==> src/rtl/life_pkg.sv <==
// Shared types, default Conway masks and the neighbour popcount helper
// for the life_board Game-of-Life array.
package life_pkg;

  typedef enum logic [1:0] {
    S_IDLE = 2'd0,
    S_RUN  = 2'd1,
    S_HALT = 2'd2
  } state_t;

  localparam logic [8:0] CONWAY_BIRTH   = 9'b000001000;
  localparam logic [8:0] CONWAY_SURVIVE = 9'b000001100;
  localparam int         NCOUNT_W       = 4;

  // Counts live neighbours; result 0..8 indexes the 9-bit rule masks.
  function automatic logic [NCOUNT_W-1:0] popcount8(input logic [7:0] v);
    logic [NCOUNT_W-1:0] n;
    n = 4'd0;
    for (int i = 0; i < 8; i++) begin
      n = n + {3'b000, v[i]};
    end
    return n;
  endfunction

endpackage

==> src/rtl/life_rule_cell.sv <==
// Combinational next-state of one Life-like cell: popcount of its eight
// neighbours looked up in the birth or survive mask.
module life_rule_cell
  import life_pkg::*;
(
  input  logic       alive_i,
  input  logic [7:0] nbr_i,
  input  logic [8:0] birth_mask_i,
  input  logic [8:0] survive_mask_i,
  output logic       next_o
);

  logic [NCOUNT_W-1:0] count_s;

  assign count_s = popcount8(nbr_i);

  // Select the mask by current liveness, then index it by neighbour count.
  always_comb begin
    next_o = 1'b0;
    if (count_s <= 4'd8) begin
      if (alive_i) begin
        next_o = survive_mask_i[count_s];
      end else begin
        next_o = birth_mask_i[count_s];
      end
    end else begin
      next_o = 1'b0;
    end
  end

endmodule

==> src/rtl/life_board.sv <==
// ROWS x COLS rule-programmable Life board with row load, step/run control,
// generation counter and still-life detection. LIFE_BOARD_TORUS_EN wraps edges.
module life_board
  import life_pkg::*;
#(
  parameter int ROWS  = 8,
  parameter int COLS  = 8,
  parameter int GEN_W = 16
) (
  input  logic                    clk,
  input  logic                    rst,
  input  logic                    ena,
  input  logic [8:0]              birth_mask,
  input  logic [8:0]              survive_mask,
  input  logic                    load_valid,
  output logic                    load_ready,
  input  logic [$clog2(ROWS)-1:0] load_row,
  input  logic [COLS-1:0]         load_data,
  input  logic                    step,
  input  logic                    run,
  output logic [ROWS*COLS-1:0]    cells_q,
  output logic [GEN_W-1:0]        generation,
  output logic                    stable
);

  state_t                 state_q;
  logic [GEN_W-1:0]       gen_q;
  logic [GEN_W-1:0]       gen_d;
  logic                   stable_q;
  logic [ROWS*COLS-1:0]   cells_d;
  logic                   same_s;

  // Neighbour lookup; off-board positions wrap or read as dead.
  function automatic logic cell_at(input logic [ROWS*COLS-1:0] b,
                                   input int r, input int c);
`ifdef LIFE_BOARD_TORUS_EN
    int rr;
    int cc;
    rr = (r + ROWS) % ROWS;
    cc = (c + COLS) % COLS;
    return b[rr*COLS + cc];
`else
    if (r < 0 || r >= ROWS || c < 0 || c >= COLS) begin
      return 1'b0;
    end else begin
      return b[r*COLS + c];
    end
`endif
  endfunction

  for (genvar r = 0; r < ROWS; r++) begin : g_row
    for (genvar c = 0; c < COLS; c++) begin : g_col
      logic [7:0] nbr_s;
      assign nbr_s = {cell_at(cells_q, r-1, c-1), cell_at(cells_q, r-1, c),
                      cell_at(cells_q, r-1, c+1), cell_at(cells_q, r,   c-1),
                      cell_at(cells_q, r,   c+1), cell_at(cells_q, r+1, c-1),
                      cell_at(cells_q, r+1, c),   cell_at(cells_q, r+1, c+1)};
      life_rule_cell u_cell (
        .alive_i        (cells_q[r*COLS + c]),
        .nbr_i          (nbr_s),
        .birth_mask_i   (birth_mask),
        .survive_mask_i (survive_mask),
        .next_o         (cells_d[r*COLS + c])
      );
    end
  end

  assign same_s     = (cells_d == cells_q);
  assign gen_d      = gen_q + {{(GEN_W-1){1'b0}}, 1'b1};
  assign load_ready = !rst && ena && (state_q == S_IDLE);
  assign generation = gen_q;
  assign stable     = stable_q;

  // Control FSM with board, generation and stability registers.
  always_ff @(posedge clk) begin
    if (rst) begin
      state_q  <= S_IDLE;
      cells_q  <= '0;
      gen_q    <= '0;
      stable_q <= 1'b0;
    end else if (ena) begin
      case (state_q)
        S_IDLE: begin
          if (load_valid && load_ready) begin
            // Out-of-range rows still complete the handshake but write nothing.
            if (int'(load_row) < ROWS) begin
              cells_q[int'(load_row)*COLS +: COLS] <= load_data;
            end
            gen_q    <= '0;
            stable_q <= 1'b0;
          end else if (run) begin
            state_q <= S_RUN;
          end else if (step) begin
            cells_q  <= cells_d;
            gen_q    <= gen_d;
            stable_q <= same_s;
          end
        end
        S_RUN: begin
          cells_q  <= cells_d;
          gen_q    <= gen_d;
          stable_q <= same_s;
          if (!run) begin
            state_q <= S_IDLE;
          end else if (same_s) begin
            state_q <= S_HALT;
          end
        end
        S_HALT: begin
          if (!run) begin
            state_q <= S_IDLE;
          end
        end
        default: begin
          state_q <= S_IDLE;
        end
      endcase
    end
  end

endmodule
==> config.mk <==
export PLATFORM = ihp-sg13g2
export DESIGN_NAME = life_board
export DESIGN_NICKNAME = d
export VERILOG_FILES = /design/src/rtl/life_pkg.sv /design/src/rtl/life_rule_cell.sv /design/src/rtl/life_board.sv
export SDC_FILE = /design/constraint.sdc
export NUM_CORES = 1
export LEC_CHECK = 0
export BUFFER_PORTS_ARGS = -buffer_cell sg13g2_buf_2
export CAP_MARGIN = 15
export CORE_ASPECT_RATIO = 1.5
export CORE_MARGIN = 22
export CORE_UTILIZATION = 30
export DETAILED_ROUTE_END_ITERATION = 12
export PLACE_DENSITY = 0.51
export SKIP_CTS_REPAIR_TIMING = 1
export SYNTH_ARGS = -nofsm -noshare
export SYNTH_HDL_FRONTEND = slang
export SYNTH_HIERARCHICAL = 1
export SYNTH_SLANG_ARGS = --single-unit
export TNS_END_PERCENT = 100
==> constraint.sdc <==
create_clock -name clk -period 3.9 [get_ports clk]
set_clock_uncertainty 0.05 [all_clocks]
set_input_delay 0.78 -clock clk [delete_from_list [all_inputs] [get_ports clk]]
set_output_delay 0.78 -clock clk [all_outputs]
set_load 0.01 [all_outputs]
==> results of run 1 <==
layout make-up:
type | count | share of cell area (%)
multi-input combinational | 5070 | 74.6
inverter | 691 | 4.79
timing repair buffer | 1004 | 10.2
sequential | 83 | 5.18
antenna | 4 | 0.0277
clock inverter | 13 | 0.0900
tie | 450 | 4.16
clock buffer | 17 | 0.981
power by group:
| group | total (mW) | internal (mW) | switching (mW) |
|---|---|---|---|
| clock | 1.03 | 0.640 | 0.378 |
| sequential | 1.36 | 1.25 | 0.113 |
| combinational | 9.78 | 4.68 | 5.10 |
| total | 12.2 | 6.57 | 5.59 |
cell usage in the layout (no fill, tap or decap), types with 174 or more instances in the layout:
cell type,count
a21o_1,261
a21oi_1,399
a221oi_1,174
buf_1,734
buf_2,238
inv_1,703
mux2_1,257
nand2_1,377
nand3_1,392
nor2_1,536
o21ai_1,774
tielo,367
xnor2_1,705
how the worst min path moves through the flow:
stage | start | end | slack (ns) | depth (start not counted)
after floorplan | state_q[1] | state_q[1] | 0.23 | 2
after global placement | generation[15] | generation[15] | 0.26 | 2
after detailed placement | generation[12] | generation[12] | 0.25 | 2
after CTS | generation[12] | generation[12] | 0.26 | 2
after global routing | generation[12] | generation[12] | 0.29 | 2
final | generation[12] | generation[12] | 0.25 | 2
metal layers:
metal	routed length [microns]	track usage (%)	vias up
Metal1	-	-	23711
Metal2	116000	26.0	21889
Metal3	80800	12.7	1934
Metal4	18400	1.02	21
Metal5	116	0	-
state kept, by name, summed over array words and instances (netlist names):
register / cells
state_q: 2
cells_q: 64
generation: 16
stable: 1
through the flow:
step | worst slack [ns] | cell area, sq um
finish | 0.272 | 78600
global route | 0.00325 | 78600
CTS | 0.0170 | 78200
detailed placement | 0.0581 | 77400
global placement | 0.0870 | 77400
floorplan | 0.872 | 74100
critical path: cells and delay by family, from the launching register on:
family	cells	cell delay (ns)
flops	1	0.33
buf+inv	5	0.84
compound gates	3	0.45
simple gates	7	1.21
mux	1	0.16
xor+xnor	2	0.46
cells by family after synthesis:
logic type,count (synthesis),synth area share (%)
other cells,2,0.0205
buf+inv,931,11.5
xor+xnor,771,15.8
mux,451,15.3
flops,83,5.74
compound gates,1609,23.3
simple gates,2239,28.3
==> results.yml, run 1 <==
setup_path:
  worstReg2RegEnd: "state_q[0]"
  required_ns: 3.97
  cp_slowest_cell: "dfrbpq_1"
  r2r_slack_ns: 0.27
  critPathMaxStageDelay_ns: 0.33
  worstSetupStartpoint: "cells_q[4]"
  cp-endpoint: "state_q[0]"
  path_max_fanout: 8
  critical_path_class: "flop to flop"
  crit_chain: "buf_1 -> buf_1 -> buf_1 -> nor2_1 -> or2_1 -> a221oi_1 -> xnor2_1 -> buf_4 -> mux2_1 -> and3_1 -> o21ai_1 -> nand3_1 -> xnor2_1 -> nand4_1 -> nor4_1 -> nand4_1 -> buf_1 -> a21o_1"
  reg2reg_depth: 18
  cp-end-kind: "flop"
  r2r_start: "cells_q[4]"
  start_kind: "flop"
  arrival_ns: 3.70
  crit_top_cell: "buf_1"
run:
  cap_violations: 0
pwr:
  power_density_mw_per_mm2: 155
  ir_drop_mv: 10.4
  p_leak_nw: 9960
  power_mw: 12.2
yosys:
  yosysSeqAreaShare_pct: 5.74
  dominantRegCellSynth: "dfrbpq_1"
  synth_area_leaders: "xnor2_1 (14%), o21ai_1 (9.9%), mux4_1 (6.9%)"
  synth.top_cell.area_share_pct: 14.4
  netlist_area_sq_mm: 0.0708
  postSynthCellCount: 6086
  yosys.area.top_type: "xnor2_1"
  yosysMostFrequentCell: "o21ai_1"
  synth_seq_cells: 83
  synth_common_cells: "o21ai_1 (774), xnor2_1 (705), inv_1 (690), nor2_1 (536), a21oi_1 (399)"
  syn_area_per_cell_sq_um: 11.6
  synth-warning-count: 67
  synth.distinct_cells: 38
floorplan:
  chipWidth_microns: 441
  io_pins: 117
  dieArea_sq_mm: 0.282
  core_sq_mm: 0.235
  taps: 0
  std_cell_rows: 157
  die_height_microns: 639
  start_util_pct: 30.1
drt:
  post_drt_wl_per_cell_microns: 29.3
  route.vias.total: 47555
  post_drt_via_cell_ratio: 6.49
  dr.pass1.iters: 5
  first_iter_violations: 3468
  drc: 0
  wl_mm: 215
  ant_nets: 0
grt:
  overflow: 0
  grt_pass1_wl_mm: 318
  antenna_found_initial: 9
  grt_pass1_vias: 43368
  gr-usage-all-layers_pct: 9.58
  grt_max_degree: 17
timing:
  setup_viol: 0
  maxSlewHeadroom_pct: 77.7
  fmax_mhz: 276
  worst_pin_slew_ns: 0.560
  fin_tns_setup_ns: 0
  rsz0062_at_grt: "false"
  fanout_violations: 2
  whs_ns: 0.248
  slew_violations: 0
  fin_crit_sh_pct: 93.0
  period_needed_ns: 3.63
  hold_viol: 0
min_path:
  hold_path.class: "flop to flop"
final_layout:
  drive_gt1_share_pct: 5.84
  post-route-util_pct: 33.4
  synthToLayoutAreaGrowth_pct: 10.9
  multi_input_area_sq_mm: 0.0586
  final-seq-area_sq_mm: 0.00407
  final.fill_count: 16353
  num-nets-final: 7352
  finalNonFillerCells: 7332
clock_tree:
  clk_path_buf_depth: 2
  clk_latency_ns: 0.25
  clock-sinks: 83
  cts_made_buffers: 17
  cts_tree: "done"
  clk_pin_slew_ns: 0.03
  htreeDepth: 4
  root_buffer: "buf_16"
outcome:
  outcome: "finished, violations left"
  violations: "max-fanout violations"
place:
  dpl.hpwl_mm: 178
  port_buffers: 116
  place.gp.congestion: 0.504
  placed_cells_incl_taps: 7265
(Power assumes the default switching activity.)
==> inputs of run 2 (changes only) <==
--- a/config.mk
+++ b/config.mk
@@ -15,6 +15,5 @@
 export SKIP_CTS_REPAIR_TIMING = 1
 export SYNTH_ARGS = -nofsm -noshare
 export SYNTH_HDL_FRONTEND = slang
-export SYNTH_HIERARCHICAL = 1
 export SYNTH_SLANG_ARGS = --single-unit
 export TNS_END_PERCENT = 100
==> run 2 against run 1 <==
Power rose by 27%. Sequential cell count did not move. Cell count rose by 4.4%. Fmax fell by 4.1%. Critical path depth fell by 3. Via count rose by 31%. Non-clock buffer count rose by 316. Combinational power rose by 32%. Synthesized cell count rose by 25%. Worst hold slack improved by 0.034 ns. The flow still finishes with violations (max-fanout violations). Wire length rose by 63%.
==> results.yml, run 2 <==
setup_path:
  critical_path_class: "flop to flop"
  cp_slowest_cell: "dfrbpq_1"
  critPathMaxStageDelay_ns: 0.40
  crit_chain: "buf_2 -> xnor2_1 -> xnor2_1 -> mux2_1 -> a21oi_2 -> or3_1 -> nand2_2 -> mux2_1 -> nor2_1 -> o21ai_1 -> nand4_1 -> buf_1 -> nor4_2 -> and4_1 -> a221oi_1"
  crit_family: "simple AND/OR/NAND/NOR gates"
  required_ns: 3.95
  start_kind: "flop"
  cp-end-kind: "flop"
  arrival_ns: 3.84
  path_max_fanout: 8
  cp_num_buf_inv: 2
timing:
  fin_crit_sh_pct: 97.0
  whs_ns: 0.282
  worst_pin_slew_ns: 0.744
  fmax_mhz: 264
  setup_viol: 0
  period_needed_ns: 3.78
  rsz0062_at_grt: "false"
  fanout_violations: 1
  setup_ws_ns: 0.118
  maxSlewHeadroom_pct: 70.3
  hold_viol: 0
  slew_violations: 0
yosys:
  syn_area_per_cell_sq_um: 11.0
  synth-warning-count: 1
  synth.top_cell.area_share_pct: 8.18
  yosysSeqAreaShare_pct: 4.90
  synth_common_cells: "o21ai_1 (748), nor2_1 (649), buf_1 (639), nand2_1 (601), a21oi_1 (591)"
  postSynthCellCount: 7579
  dominantRegCellSynth: "dfrbpq_1"
  synth.distinct_cells: 41
  yosysMostFrequentCell: "o21ai_1"
  netlist_area_sq_mm: 0.0830
  synth_seq_cells: 83
  yosys.area.top_type: "o21ai_1"
  synth_area_leaders: "o21ai_1 (8.2%), mux2_1 (6.9%), a21oi_1 (6.5%)"
floorplan:
  chipWidth_microns: 473
  die_height_microns: 688
  std_cell_rows: 170
  taps: 0
  io_pins: 117
  dieArea_sq_mm: 0.326
  core_sq_mm: 0.276
  start_util_pct: 30.1
pwr:
  power_density_mw_per_mm2: 192
  p_leak_nw: 12300
  ir_drop_mv: 14.0
drt:
  first_iter_violations: 7546
  dr.pass1.iters: 5
  drc: 0
  wl_mm: 350
  route.vias.total: 62320
  wl_metal2_mm: 146
  post_drt_via_cell_ratio: 8.15
  post_drt_wl_per_cell_microns: 45.8
  wl_metal3_mm: 125
  ant_nets: 0
  wl_metal4_mm: 77.1
final_layout:
  final-seq-area_sq_mm: 0.00407
  final_common_cell: "buf_1"
  post-route-util_pct: 29.2
  final_cell_mix: "buf_1 (1040), o21ai_1 (748), nor2_1 (649), nand2_1 (601), a21oi_1 (591)"
  drive_gt1_share_pct: 4.69
  top_register: "cells_q"
  multi_input_area_sq_mm: 0.0640
  largest_reg_flops: 64
  final.fill_count: 19702
  synthToLayoutAreaGrowth_pct: -3.00
  num-nets-final: 7675
  antennaDiodeCount: 0
clock_tree:
  root_buffer: "buf_16"
  cts_made_buffers: 17
  clk_latency_ns: 0.27
  clk_path_buf_depth: 2
  cts_tree: "done"
  clk_pin_slew_ns: 0.03
  htreeDepth: 4
  clock-sinks: 83
grt:
  antenna_found_initial: 2
  grt_pass1_vias: 53507
  gr-usage-all-layers_pct: 13.4
  grt_pass1_wl_mm: 477
  grt_max_degree: 17
  overflow: 0
outcome:
  violations: "max-fanout violations"
  outcome: "finished, violations left"
place:
  dpl.hpwl_mm: 295
  place_ws_ns: 0.0674
  place.gp.congestion: 0.641
  port_buffers: 116
min_path:
  hold_path.class: "flop to flop"
run:
  cap_violations: 0
-- run 2: cell types whose count changed after synthesis, sizes merged, moves of 82 or more --
cell	before	now
inv	691	118
xnor2	705	302
nand2	442	605
a22oi	1	253
nor2	536	657
a21oi	399	603
a221oi	174	317
buf	240	1360
and2	73	252
nor3	165	263
mux4	128	46
-- run 2: cells by family after synthesis --
group / count (synthesis) / synth area share [%]
muxes: 365 / 9.09
and+or+nand+nor: 3111 / 33.9
AOI/OAI and AO/OA: 2121 / 26.8
other: 1 / 0.00874
DFF: 83 / 4.90
xor gates and xnor gates: 420 / 7.34
buffers and inverters: 1478 / 18.0
-- run 2: tightest hold or removal path, cell delays in order, from the launching register on --
cell	delay (ns)
dfrbpq_1	0.20
nand3_1	0.05
o21ai_1	0.05
-- run 2: final timing paths --
check / startpoint / to / slack (ns) / depth (start not counted)
min: state_q[1] / state_q[1] / 0.28 / 2
max reg2reg: cells_q[44] / state_q[0] / 0.12 / 15
min reg2reg: state_q[1] / state_q[1] / 0.28 / 2
max: cells_q[44] / state_q[0] / 0.12 / 15
-- run 2: layout make-up --
class                   count  area share (%)
multi-input cells        6017            79.5
inverters                 118           0.822
clock inverters            13          0.0879
clock buffers              17           0.958
tie cells                  83           0.748
flip-flops and latches     83            5.05
repair buffers           1320            12.8
-- run 2: report_power, final --
group / switching (mW) / total (mW) / internal, mW
Combinational: 8.08 / 12.9 / 4.83
Sequential: 0.163 / 1.44 / 1.28
Clock: 0.451 / 1.10 / 0.642
-- run 2: through the flow --
stage | instance area, sq um | TNS [ns] | total power, mW | std cells
2_1_floorplan | 83600 | 0 | 11.0 | 7661
3_3_place_gp | 79600 | 0 | 13.8 | 7617
3_5_place_dp | 79600 | 0 | 13.9 | 7617
4_1_cts | 80500 | -0.129 | 15.0 | 7647
5_1_grt | 80500 | 0 | 16.3 | 7651
6_report | 80500 | 0 | 15.5 | 7651
-- run 2: metal layers --
metal	share of wire [%]	up-vias	track usage [%]
Metal1	-	26805	-
Metal2	42	29357	31.7
Metal3	36	5943	16.8
Metal4	22	215	7.02
Metal5	0.46	-	0.0540
==> inputs of run 3 (changes only) <==
--- a/config.mk
+++ b/config.mk
@@ -11,7 +11,7 @@
 export CORE_MARGIN = 22
 export CORE_UTILIZATION = 30
 export DETAILED_ROUTE_END_ITERATION = 12
-export PLACE_DENSITY = 0.51
+export PLACE_DENSITY = 0.52
 export SKIP_CTS_REPAIR_TIMING = 1
 export SYNTH_ARGS = -nofsm -noshare
 export SYNTH_HDL_FRONTEND = slang
==> constraint.sdc (replaced) <==
create_clock -name clk -period 3 [get_ports clk]
set_clock_uncertainty 0.05 [all_clocks]
set_input_delay 0.3 -clock clk [delete_from_list [all_inputs] [get_ports clk]]
set_output_delay 0.3 -clock clk [all_outputs]
set_load 0.01 [all_outputs]
==> run 3 against run 2 <==
The run ends with max-fanout violations, negative setup slack unresolved. First-iteration DRC count is 4.3% lower. Critical path type unchanged. Sequential power is 26% higher. Clock power is 28% higher. Sequential share of layout area is 0.48 points lower. Sequential cell count stayed put.
==> results.yml, run 3 (synthesized netlist as in run 2, its figures left out) <==
timing:
  fin_crit_sh_pct: 105
  whs_ns: 0.261
  worst_pin_slew_ns: 0.612
  fin_tns_setup_ns: -0.339
  rsz0062_at_grt: "true"
  hold_viol: 0
  fmax_mhz: 317
  period_needed_ns: 3.15
  slew_violations: 0
  setup_ws_ns: -0.154
  fanout_violations: 1
  setup_viol: 3
  maxSlewHeadroom_pct: 75.6
clock_tree:
  cts_made_buffers: 17
  clk_pin_slew_ns: 0.03
  cts_tree: "done"
  clock-sinks: 83
  htreeDepth: 4
  clk_path_buf_depth: 2
  clk_latency_ns: 0.27
  root_buffer: "buf_16"
grt:
  overflow: 0
  grt_pass1_vias: 56184
  grt_pass1_wl_mm: 480
  antenna_found_initial: 3
  gr-usage-all-layers_pct: 13.3
  grt_max_degree: 17
drt:
  wl_mm: 349
  post_drt_wl_per_cell_microns: 41.1
  first_iter_violations: 7225
  wl_metal4_mm: 69.8
  drc: 0
  ant_nets: 0
  wl_metal2_mm: 148
  dr.pass1.iters: 7
  route.vias.total: 64840
  wl_metal3_mm: 129
  post_drt_via_cell_ratio: 7.63
setup_path:
  required_ns: 3.07
  cp-end-kind: "flop"
  arrival_ns: 3.22
  start_kind: "flop"
  critical_path_class: "flop to flop"
  path_max_fanout: 7
  reg2reg_depth: 17
final_layout:
  drive_gt1_share_pct: 10.8
  final.fill_count: 19251
  top_register: "cells_q"
  num-nets-final: 8522
  synthToLayoutAreaGrowth_pct: 8.43
  antennaDiodeCount: 0
  final-seq-area_sq_mm: 0.00412
  multi_input_area_sq_mm: 0.0644
  largest_reg_flops: 64
  final_common_cell: "buf_1"
  final_cell_mix: "buf_1 (1427), o21ai_1 (748), nor2_1 (642), nand2_1 (585), a21oi_1 (581)"
floorplan:
  core_sq_mm: 0.276
  dieArea_sq_mm: 0.326
  taps: 0
  chipWidth_microns: 473
  start_util_pct: 30.1
  std_cell_rows: 170
  io_pins: 117
  die_height_microns: 688
place:
  place.gp.congestion: 0.636
  port_buffers: 116
  dpl.hpwl_mm: 293
outcome:
  violations: "max-fanout violations, negative setup slack"
  outcome: "finished, violations left"
run:
  cap_violations: 0
min_path:
  whs_path_depth: 2
  hold_path.class: "input port to flop"
pwr:
  power_mw: 21.8
  ir_drop_mv: 7.79
  p_leak_nw: 11900
  power_density_mw_per_mm2: 242
==> run 3: cell types whose count changed in the layout (fill, tap and decap cells not counted), moves of 9 or more <==
cell / previous run / this run
buf_1: 1040 / 1427
buf_2: 247 / 512
dfrbpq_1: 83 / 56
buf_4: 27 / 108
nand2_2: 4 / 20
nor4_2: 13 / 22
a21oi_1: 591 / 581
buf_8: 6 / 119
dfrbpq_2: 0 / 27
nor4_1: 118 / 109
nand2_1: 601 / 585
a21oi_2: 12 / 22
==> run 3: path summary, 6_finish.rpt <==
| check | startpoint | endpoint | slack (ns) |
|---|---|---|---|
| setup / recovery | cells_q[41] | stable | -0.15 |
| hold / removal | rst | cells_q[30] | 0.26 |
| setup reg to reg | cells_q[41] | stable | -0.15 |
| hold reg to reg | state_q[1] | state_q[1] | 0.28 |
==> run 3: metrics by stage <==
| stage | worst slack [ns] | std cells | instance area [sq um] | util [%] |
|---|---|---|---|---|
| 6_report | -0.154 | 8498 | 90000 | 32.6 |
| 3_3_place_gp | -0.377 | 8364 | 87600 | 31.8 |
| 5_1_grt | -0.283 | 8498 | 90000 | 32.6 |
| 3_5_place_dp | -0.438 | 8364 | 87600 | 31.8 |
| 4_1_cts | -0.396 | 8394 | 88400 | 32.1 |
| 2_1_floorplan | 0.425 | 7661 | 83600 | - |
==> run 3: worst max-delay path: stages (launching register included) <==
cell and delay (ns):
dfrbpq_2 0.20, buf_8 0.09, buf_16 0.08, o21ai_1 0.25, a21oi_1 0.19, nor4_2 0.19, or3_1 0.17, a221oi_1 0.14
a21oi_2 0.15, nand3b_1 0.25, buf_4 0.15, or4_1 0.25, a21oi_2 0.10, nand4_1 0.19, nor4_2 0.20, buf_2 0.14
nand3_1 0.12, o21ai_1 0.11
==> run 3: layout make-up <==
class	instances	area share, %
Inverter	118	0.750
Tie cell	83	0.669
Clock buffer	17	0.857
Clock inverter	13	0.0786
Sequential cell	83	4.57
Multi-Input combinational cell	6017	71.5
Timing Repair Buffer	2167	21.6
==> run 3: power by group <==
part	internal [mW]	switching, mW	total, mW
Clock	0.834	0.565	1.41
Sequential	1.67	0.153	1.82
Combinational	7.78	10.7	18.5
==> run 3: routing by layer <==
metal,global-route usage (%),vias to the layer above,share of wire [%]
Metal3,17.4,5783,37
Metal1,-,28554,-
Metal5,0.164,-,0.61
Metal2,31.6,30271,43
Metal4,5.78,232,20
